**src/rtl/clk_mon.sv**
```systemverilog
// Slow-clock monitor: edge detection, half-period measurement, and a lock/loss tracker.
// Latency: rise/fall/half_period/locked/lost are registered 3 cycles after clock_in is first sampled at a new level.
// Backpressure: none; this block only observes clock_in and always accepts it.
module clk_mon #(
  parameter int clock_rate = 10,  // expected full period in clock cycles; must be even and >= 4
  parameter int tolerance  = 1,   // allowed |half-period - clock_rate/2| in cycles
  parameter int lock_count = 4,   // consecutive in-tolerance half-periods needed to lock; >= 1
  localparam int half    = clock_rate / 2,
  localparam int timeout = 4 * half,
  localparam int W       = $clog2(timeout + 1)
) (
  input  logic         clock,
  input  logic         reset,
  input  logic         clock_in,
  output logic         rise,
  output logic         fall,
  output logic [W-1:0] half_period,
  output logic         locked,
  output logic         lost
);

  localparam int MCW = (lock_count > 1) ? $clog2(lock_count) : 1;

  localparam logic [W:0]   HALF_V = (W+1)'(half);
  localparam logic [W:0]   TOL_V  = (W+1)'(tolerance);
  localparam logic [W-1:0] TMO_V  = W'(timeout);
  localparam logic [W-1:0] TMO_M1 = W'(timeout - 1);

  typedef enum logic [1:0] {
    ACQUIRE = 2'd0,
    TRACK   = 2'd1,
    LOCKED  = 2'd2,
    LOST    = 2'd3
  } state_t;

  logic           s0_q, s1_q, s2_q;
  logic [W-1:0]   cnt_q, cnt_d;
  logic [W-1:0]   half_period_q;
  logic           rise_q, fall_q;
  logic           locked_q, lost_q;
  logic [MCW-1:0] mc_q, mc_d;
  state_t         state_q, state_d;

  logic           edge_det;
  logic           timeout_hit;
  logic           in_tol;
  logic [W:0]     interval;
  logic [W:0]     dev;

  // s1 is the synchronised level, s2 its previous value; any difference is an edge.
  assign edge_det    = s1_q ^ s2_q;
  assign timeout_hit = !edge_det && (cnt_q == TMO_M1);

  // Interval is taken one bit wider than cnt so a saturated count cannot wrap to a small value.
  assign interval = {1'b0, cnt_q} + (W+1)'(1);
  assign dev      = (interval >= HALF_V) ? (interval - HALF_V) : (HALF_V - interval);
  assign in_tol   = (dev <= TOL_V);

  // Two-flop synchronizer plus history flop for edge detection.
  always_ff @(posedge clock or negedge reset) begin
    if (!reset) begin
      s0_q <= 1'b0;
      s1_q <= 1'b0;
      s2_q <= 1'b0;
    end else begin
      s0_q <= clock_in;
      s1_q <= s0_q;
      s2_q <= s1_q;
    end
  end

  // Interval counter: restart on an edge, otherwise count up and stick at timeout.
  always_comb begin
    cnt_d = cnt_q;
    if (edge_det) begin
      cnt_d = '0;
    end else if (cnt_q != TMO_V) begin
      cnt_d = cnt_q + W'(1);
    end
  end

  // Lock tracker next state; an edge always wins over a coincident timeout.
  always_comb begin
    state_d = state_q;
    mc_d    = mc_q;
    if (edge_det) begin
      case (state_q)
        ACQUIRE, LOST: begin
          // First interval after acquisition or loss has an arbitrary start, so it is not judged.
          state_d = TRACK;
          mc_d    = '0;
        end
        TRACK: begin
          if (in_tol) begin
            if ((int'(mc_q) + 1) == lock_count) begin
              state_d = LOCKED;
              mc_d    = '0;
            end else begin
              mc_d = mc_q + MCW'(1);
            end
          end else begin
            mc_d = '0;
          end
        end
        LOCKED: begin
          if (!in_tol) begin
            state_d = TRACK;
            mc_d    = '0;
          end
        end
        default: begin
          state_d = ACQUIRE;
          mc_d    = '0;
        end
      endcase
    end else if (timeout_hit) begin
      state_d = LOST;
      mc_d    = '0;
    end
  end

  // Registered state, counters and outputs, all updated together.
  always_ff @(posedge clock or negedge reset) begin
    if (!reset) begin
      state_q       <= ACQUIRE;
      mc_q          <= '0;
      cnt_q         <= '0;
      half_period_q <= '0;
      rise_q        <= 1'b0;
      fall_q        <= 1'b0;
      locked_q      <= 1'b0;
      lost_q        <= 1'b0;
    end else begin
      state_q  <= state_d;
      mc_q     <= mc_d;
      cnt_q    <= cnt_d;
      rise_q   <= edge_det && s1_q;
      fall_q   <= edge_det && !s1_q;
      locked_q <= (state_d == LOCKED);
      lost_q   <= (state_d == LOST);
      if (edge_det) begin
        half_period_q <= interval[W-1:0];
      end
    end
  end

  assign rise        = rise_q;
  assign fall        = fall_q;
  assign half_period = half_period_q;
  assign locked      = locked_q;
  assign lost        = lost_q;

endmodule
```
**config.mk**
```make
export PLATFORM = asap7
export DESIGN_NAME = clk_mon
export DESIGN_NICKNAME = d
export VERILOG_FILES = /design/src/rtl/clk_mon.sv
export SDC_FILE = /design/constraint.sdc
export NUM_CORES = 1
export LEC_CHECK = 0
export ABC_AREA = 1
export BUFFER_PORTS_ARGS = -buffer_cell BUFx4_ASAP7_75t_R
export CORE_MARGIN = 2
export CORE_UTILIZATION = 52
export CORNER = BC
export DETAILED_ROUTE_END_ITERATION = 7
export PLACE_DENSITY = 0.76
export SYNTH_ARGS = -nofsm -noshare
export SYNTH_HDL_FRONTEND = slang
export SYNTH_SLANG_ARGS = --single-unit
```
**constraint.sdc**
```tcl
# times in ps, capacitances in fF
create_clock -name clock -period 175 [get_ports clock]
set_clock_uncertainty 20 [all_clocks]
set_input_delay 17.5 -clock clock [delete_from_list [all_inputs] [get_ports clock]]
set_output_delay 17.5 -clock clock [all_outputs]
set_load 5 [all_outputs]
```
==> results of run 1 <==
[cells in the final DEF (no fill, tap or decap)]
cell,count
BUFx3,16
AND3x1,3
NOR3x1,1
OA211x2,1
AO21x1,6
AOI22x1,1
OAI21x1,3
DFFASRHQNx1,21
AND2x4,1
AND2x2,2
NOR2x2,2
BUFx4,11
XNOR2x2,2
AOI21x1,1
INVx4,1
INVx2,2
NAND2x2,2
NOR2x1,14
TIEHIx1,21
AOI211x1,1
BUFx2,10
XOR2x2,3
NAND3x1,2
INVx1,20
BUFx12,1
NAND2x1,8
AO21x2,1
BUFx4f,1
INVx3,1
[timing repair]
action,in CTS,in global routing
pin swaps,1,4
resized for setup,1,1
hold buffers,7,0
setup endpoints to repair,7,9
hold endpoints to repair,22,0
setup buffers,4,4
cloned,0,0
[metal layers]
| metal | global-route usage [%] | share of wire, % | vias to the layer above | wire [µm] |
|---|---|---|---|---|
| M1 | - | - | 394 | - |
| M2 | 6.46 | 35 | 544 | 86 |
| M4 | 1.19 | 4.5 | 10 | 11 |
| M7 | 0 | 0 | - | 0 |
| M6 | 0 | 0 | 0 | 0 |
| M5 | 1.12 | 2.0 | 0 | 5 |
| M3 | 7.76 | 57 | 40 | 140 |
[logic make-up after synthesis]
group | synth area share (%)
compound gates | 10.1
xor+xnor | 5.31
buf+inv | 8.21
flops | 52.8
other cells | 0.290
simple gates | 23.3
[critical path, cell delays in order, from the launching register on]
cell and delay (ps):
DFFASRHQNx1 53, NAND2x1 21, NOR3x1 17, OAI21x1 17, INVx3 12, NAND2x2 13, AND2x4 15
[where the power goes]
part	switching, mW	total, mW	internal [mW]	leakage [nW]
Sequential	0.0102	0.152	0.142	2.27
Combinational	0.0674	0.124	0.0565	7.71
Clock	0.0556	0.118	0.0620	0.359
Total	0.133	0.393	0.260	10.3
[worst paths after layout]
path,to,slack (ps),from
max,state_q[0],-6,cnt_q[2]
min in group clock,s1_q,12,s0_q
max reg2reg,state_q[0],-6,cnt_q[2]
min reg2reg,s1_q,12,s0_q
max in group asynchronous,state_q[0],112,reset
min,half_period[1],7,reset
[stage by stage]
stage               setup WS (ps)  instance area (µm²)  TNS [ps]  power (mW)  std cells
floorplan                   -3.75                 16.0     -3.75       0.233        121
global placement            -3.03                 18.9     -3.42       0.264        178
detailed placement          -5.97                 18.9     -12.2       0.265        178
CTS                         -4.81                 20.3     -8.23       0.388        193
global route                -9.96                 20.6     -36.7       0.404        197
finish                      -6.20                 20.6     -10.4       0.393        197
[flip-flops by register name, summed over array words and instances (netlist names)]
register and count:
cnt_q 5, half_period 5, mc_q 2, state_q 2
fall 1, locked 1, lost 1, rise 1
s0_q 1, s1_q 1, s2_q 1
[final cells by class]
type | count | area [µm²]
Multi-Input combinational cell | 54 | 5.90
Clock buffer | 4 | 0.452
Tie cell | 21 | 0.919
Timing Repair Buffer | 35 | 3.15
Fill cell | 128 | 6.50
Tap cell | 38 | 1.11
Sequential cell | 21 | 7.96
Inverter | 24 | 1.15
==> flow_summary_export.csv, run 1 <==
group,metric,value,unit
sta,hold_violations,0,
synth,synth.ff_latch_count,21,
sta,hold_ws,7.15,ps
power_and_ir_drop,p_leak,10.3,nW
setup_path,worstSetupStartpointType,"flop",
setup_path,critical_path_required,178,ps
routing,wl_per_cell,1.24,µm
placed_design,port_buffers,11,
routing,drt_wl_total,244,µm
sta,setup_violations,2,
cts,clock-sinks,21,
synth,synth.most_common_cell,"DFFASRHQNx1",
final_layout,syn_to_final_growth,36.8,%
synth,synth_area_leaders,"DFFASRHQNx1 (53%), NOR2x1 (8.7%), INVx1 (5.8%), NAND2x1 (4.6%), AO21x1 (3.5%)",
sta,fin_crit_sh,104,%
cts,clk_pin_slew,26,ps
setup_path,crit_type,"flop to flop",
outcome,outcome,"finished, violations left",
sta,slew_viol_final,0,
synth,netlist_instances,101,
setup_path,worst-path-max-fanout,4,
synth,ys.flop_type,"DFFASRHQNx1",
power_and_ir_drop,ir_drop,9.04,mV
sta,setup_slack,-6.20,ps
routing,vias_per_cell,5.02,
cts,root_buffer,"BUFx2",
cts,htreeDepth,1,
floorplanning,rows,19,
floorplanning,die_w,9.39,µm
synth,ys_seq_area_share,52.8,%
placed_design,place_congestion,0.490,
job,cap_violations,0,
final_layout,num_antenna_cells,0,
grt,grt_max_degree,22,
sta,rsz0062_at_grt,"true",
synth,async_flop_share,100,%
floorplanning,fp.dieH,9.39,µm
grt,grt_pass1_vias,960,
cts,clk_latency,35,ps
floorplanning,io_pins,12,
setup_path,reg2regPathDepth,6,
synth,synth_top_area_share,52.8,%
final_layout,drive_gt1_share,35.8,%
grt,gr-total-overflow,0,
synth,synth_top_area_cell,"DFFASRHQNx1",
floorplanning,core_area,27.1,µm²
floorplanning,initial_utilization,55.6,%
synth,ys_warn_count,1,
cts,cts_made_buffers,3,
routing,drt_iter0_markers,9,
routing,dr.pass1.iters,2,
routing,num_vias,988,
grt,grt_first_pass_wirelength,394,µm
synth,synth.distinct_cells,25,
sta,tightest_slew,65.9,ps
cts,clk_path_buf_depth,2,
routing,route.detailed.drc,0,
final_layout,layout.nets,163,
synth,synth_commonest_cells,"DFFASRHQNx1 (21), INVx1 (20), NOR2x1 (15), NAND2x1 (8), AO21x1 (6)",
setup_path,end_kind,"flop",
sta,slew_headroom,79.4,%
synth,avgSynthCellArea,0.149,µm²
placed_design,dp_hpwl,186,µm
floorplanning,die_area,88.1,µm²
routing,drtAntennaViolNets,0,
synth,syn_area,15.1,µm²
power_and_ir_drop,power.density,19000,mW/mm²
setup_path,arrival,184,ps
cts,cts_tree,"done",
grt,grt_use_total,3.43,%
sta,period_needed,181,ps
outcome,violations,"setup timing",
final_layout,final_util,76.0,%
hold_path,hold_class,"primary input to asynchronous set/reset pin",
sta,fmax,5.52,GHz
No activity file was read; power rests on OpenSTA's default activity.
==> inputs of run 2 (changes only) <==
CORE_UTILIZATION = 45   (was 52)
MAX_ROUTING_LAYER = M5   (was default)
PLACE_DENSITY = 0.68   (was 0.76)
==> flow_summary_export.csv, run 2 (same netlist as run 1, synthesis figures left out) <==
group,metric,value,unit
placed_design,dp_hpwl,180,µm
power_and_ir_drop,power.density,19000,mW/mm²
routing,drt_wl_total,226,µm
cts,clk_latency,35,ps
cts,htreeDepth,1,
sta,rsz0062_at_grt,"true",
routing,vias_per_cell,4.80,
cts,clk_path_buf_depth,2,
sta,setup_slack,-3.38,ps
job,cap_violations,0,
outcome,violations,"setup timing",
setup_path,arrival,182,ps
setup_path,critical_path_required,179,ps
floorplanning,core_area,30.9,µm²
sta,tightest_slew,66.1,ps
routing,dr.pass1.iters,2,
setup_path,worst-path-max-fanout,4,
final_layout,num_antenna_cells,0,
final_layout,seqCellArea,7.96,µm²
placed_design,post-place-ws,-2.77,ps
final_layout,layout.nets,160,
final_layout,multi_input_area,5.96,µm²
grt,grt_use_total,4.03,%
setup_path,startpoint,"cnt_q[2]",
sta,slew_headroom,79.4,%
setup_path,r2r-start,"cnt_q[2]",
sta,hold_violations,0,
sta,setup_violations,5,
floorplanning,initial_utilization,48.8,%
cts,root_buffer,"BUFx2",
setup_path,worstSetupStartpointType,"flop",
cts,cts_tree,"done",
sta,fmax,5.61,GHz
floorplanning,die_area,95.8,µm²
cts,cts_made_buffers,3,
outcome,outcome,"finished, violations left",
floorplanning,rows,20,
cts,clock-sinks,21,
hold_path,hold_class,"primary input to asynchronous set/reset pin",
routing,route.detailed.drc,0,
routing,num_vias,940,
sta,period_needed,178,ps
final_layout,drive_gt1_share,35.3,%
power_and_ir_drop,p_leak,10.2,nW
grt,grt_pass1_vias,932,
grt,grt_max_degree,22,
sta,fin_crit_sh,102,%
floorplanning,die_w,9.79,µm
placed_design,place_congestion,0.500,
sta,setup-tns-final,-7.49,ps
floorplanning,io_pins,12,
sta,slew_viol_final,0,
final_layout,nFillCells,169,
routing,drt_iter0_markers,36,
placed_design,port_buffers,11,
setup_path,crit_type,"flop to flop",
final_layout,layout_common_cells,"DFFASRHQNx1 (21), TIEHIx1 (21), INVx1 (20)",
floorplanning,fp.dieH,9.79,µm
setup_path,end_kind,"flop",
power_and_ir_drop,ir_drop,10.7,mV
grt,grt_first_pass_wirelength,398,µm
final_layout,syn_to_final_growth,35.8,%
grt,gr-total-overflow,0,
cts,clk_pin_slew,27,ps
routing,wl_per_cell,1.15,µm
routing,drtAntennaViolNets,0,
run 2: cell count changes in the layout (fill, tap and decap cells not counted), sizes merged:
cell,delta
BUF,-3
run 2: worst paths after layout:
check                            endpoint  slack [ps]  cells past startpoint
min in group clock                   s0_q          12                      5
max in group asynchronous         mc_q[1]         111                      4
max                            state_q[0]          -3                      7
max reg2reg                    state_q[0]          -3                      7
min reg2reg                          s1_q          12                      1
min                        half_period[1]           7                      4
run 2: repair_timing:
action | 4_1_cts | 5_1_grt
hold endpoints to repair | 22 | 0
gates resized for setup | 1 | 2
cloned | 0 | 0
hold buffers | 7 | 0
setup endpoints to repair | 7 | 7
pin swaps | 2 | 2
setup buffers | 3 | 0
run 2: through the flow:
stage,hold slack [ps],power [mW],cell area (µm²),util [%],std cells
final,6.66,0.389,20.5,66.3,196
after global routing,6.71,0.403,20.5,66.3,196
after CTS,7.21,0.390,20.4,66.0,196
after detailed placement,3.87,0.268,19.1,61.9,182
after global placement,3.79,0.267,19.1,61.9,182
after floorplan,-19.4,0.233,16.0,-,121
run 2: layout make-up:
type,instances,share of cell area (%)
clock buffers,4,2.20
flip-flops and latches,21,38.8
well taps,40,5.69
repair buffers,32,14.1
tie cells,21,4.48
multi-input cells,54,29.1
inverters,24,5.62
run 2: metal layers:
layer  share of wire [%]  vias up  routed length, µm  global-route usage, %
M1                     -      388                  -                      -
M2                    36      518                 82                   6.28
M3                    57       23                128                   6.77
M4                   4.9       11                 11                   1.04
M5                   1.8        0                  4                  0.845
M6                     0        0                  0                      -
M7                     0        -                  0                      -
run 2: critical path, cell delays in order (launching register included):
cell         delay [ps]
DFFASRHQNx1          54
BUFx3                19
AOI21x1              12
NOR2x2               11
OAI21x1              10
INVx3                13
NAND2x2              13
AND2x4               15
run 2: power by group:
| group | internal (mW) | leakage (nW) | total (mW) | switching, mW |
|---|---|---|---|---|
| Sequential | 0.142 | 2.27 | 0.152 | 0.00993 |
| Combinational | 0.0535 | 7.60 | 0.120 | 0.0667 |
| Clock | 0.0619 | 0.359 | 0.117 | 0.0551 |
| Total | 0.257 | 10.2 | 0.389 | 0.132 |
==> inputs of run 3 (changes only) <==
PLACE_DENSITY = 0.71   (was 0.68)
SETUP_SLACK_MARGIN = 10.0   (was default)
==> flow_summary_export.csv, run 3 (same netlist as run 1, synthesis figures left out) <==
group,metric,value,unit
outcome,outcome,"finished, violations left",
outcome,violations,"setup timing",
cts,htreeDepth,1,
setup_path,critPathTopFamily,"simple AND/OR/NAND/NOR gates",
final_layout,drive_gt1_share,37.5,%
sta,hold_ws,6.04,ps
cts,cts_made_buffers,3,
setup_path,r2r-start,"cnt_q[1]",
routing,drt_iter0_markers,20,
setup_path,crit_type,"flop to flop",
floorplanning,die_area,95.8,µm²
final_layout,syn_to_final_growth,38.8,%
final_layout,postLayoutCellArea,21.0,µm²
sta,setup_violations,3,
job,cap_violations,0,
cts,cts_tree,"done",
setup_path,worst-path-max-fanout,4,
sta,setup_slack,-3.07,ps
routing,num_vias,966,
setup_path,arrival,184,ps
sta,tightest_slew,65.9,ps
placed_design,post-place-ws,-8.44,ps
grt,grt_use_total,4.34,%
power_and_ir_drop,comb_power_share,32.2,%
final_layout,num_antenna_cells,0,
final_layout,layout.nets,164,
sta,fin_crit_sh,102,%
final_layout,final_cells,200,
cts,root_buffer,"BUFx2",
sta,rsz0062_at_grt,"true",
setup_path,reg2regPathDepth,7,
setup_path,end_kind,"flop",
placed_design,port_buffers,11,
final_layout,layout_common_cells,"DFFASRHQNx1 (21), TIEHIx1 (21), INVx1 (19)",
floorplanning,fp.dieH,9.79,µm
final_layout,final_util,67.8,%
power_and_ir_drop,pwr-share-clk,29.8,%
floorplanning,initial_utilization,48.8,%
routing,dr.pass1.iters,2,
floorplanning,die_w,9.79,µm
grt,grt_pass1_vias,926,
floorplanning,io_pins,12,
power_and_ir_drop,p_leak,10.7,nW
power_and_ir_drop,ir_drop,11.1,mV
floorplanning,rows,20,
placed_design,dp_hpwl,187,µm
grt,gr-total-overflow,0,
cts,clk_path_buf_depth,2,
floorplanning,core_area,30.9,µm²
routing,wl_per_cell,1.25,µm
setup_path,startpoint,"cnt_q[1]",
routing,vias_per_cell,4.83,
placed_design,placed_area,19.2,µm²
placed_design,place_congestion,0.527,
placed_design,placed_cells,183,
setup_path,cp_cell_sequence,"INVx2 -> NAND2x2 -> NOR3x1 -> OAI21x1 -> INVx3 -> NAND2x2 -> AND2x4",
sta,setup-tns-final,-3.91,ps
cts,clk_pin_slew,27,ps
sta,fmax,5.62,GHz
setup_path,crit_buf_inv,2,
power_and_ir_drop,power.density,19100,mW/mm²
sta,slew_viol_final,0,
grt,grt_first_pass_wirelength,416,µm
setup_path,crit_top_cell,"NAND2x2",
setup_path,crit_slowest_cell,"DFFASRHQNx1",
power_and_ir_drop,p_sw_share,34.1,%
routing,route.detailed.drc,0,
setup_path,cp.depth,7,
power_and_ir_drop,total_power,0.400,mW
sta,hold_violations,0,
setup_path,critical_path_required,181,ps
setup_path,worstSetupStartpointType,"flop",
power_and_ir_drop,seq_power_share,38.0,%
power_and_ir_drop,internal_power,0.264,mW
routing,drtAntennaViolNets,0,
hold_path,hold_class,"primary input to asynchronous set/reset pin",
routing,drt_wl_total,250,µm
setup_path,slowest_delay,52,ps
sta,slew_headroom,79.4,%
power_and_ir_drop,switching_power,0.137,mW
cts,clk_latency,35,ps
grt,grt_max_degree,22,
sta,period_needed,178,ps
cts,clock-sinks,21,
run 3: area by class of cell:
class                           instances  area (µm²)
Fill cell                             174        9.96
Sequential cell                        21        7.96
Inverter                               24        1.17
Multi-Input combinational cell         54        5.96
Tap cell                               40        1.17
Clock buffer                            4       0.452
Tie cell                               21       0.919
Timing Repair Buffer                   36        3.32
run 3: layer usage:
metal,global-route usage [%],routed length (µm)
M2,6.84,96
M3,7.18,136
M4,0.955,11
M5,1.10,5
M6,-,0
M7,-,0
run 3: worst register-to-register path: stages (launching register included):
cell and delay (ps):
DFFASRHQNx1 52, INVx2 10, NAND2x2 13, NOR3x1 15, OAI21x1 17, INVx3 13
NAND2x2 14, AND2x4 15
run 3: path summary, 6_finish.rpt:
kind | to | slack [ps]
max | state_q[0] | -3
min | half_period[1] | 6
max reg2reg | state_q[0] | -3
min reg2reg | s1_q | 12
max in group asynchronous | fall | 112
min in group clock | s1_q | 12
run 3: repair_timing:
action                                  in CTS  in global routing
gates resized for setup                      3                  4
setup buffers                                5                  2
pin swaps                                    8                  7
endpoints found under the setup margin      10                 10
hold buffers                                 7                  0
gates cloned                                 0                  0
endpoints found under the hold margin       22                  0
run 3: power by group through the flow:
stage / clock network [mW] / registers, mW / logic, mW
2_1_floorplan: 0 / 0.157 / 0.0756
3_3_place_gp: 0 / 0.156 / 0.112
3_5_place_dp: 0 / 0.157 / 0.113
4_1_cts: 0.120 / 0.152 / 0.125
5_1_grt: 0.126 / 0.153 / 0.135
6_report: 0.119 / 0.152 / 0.129
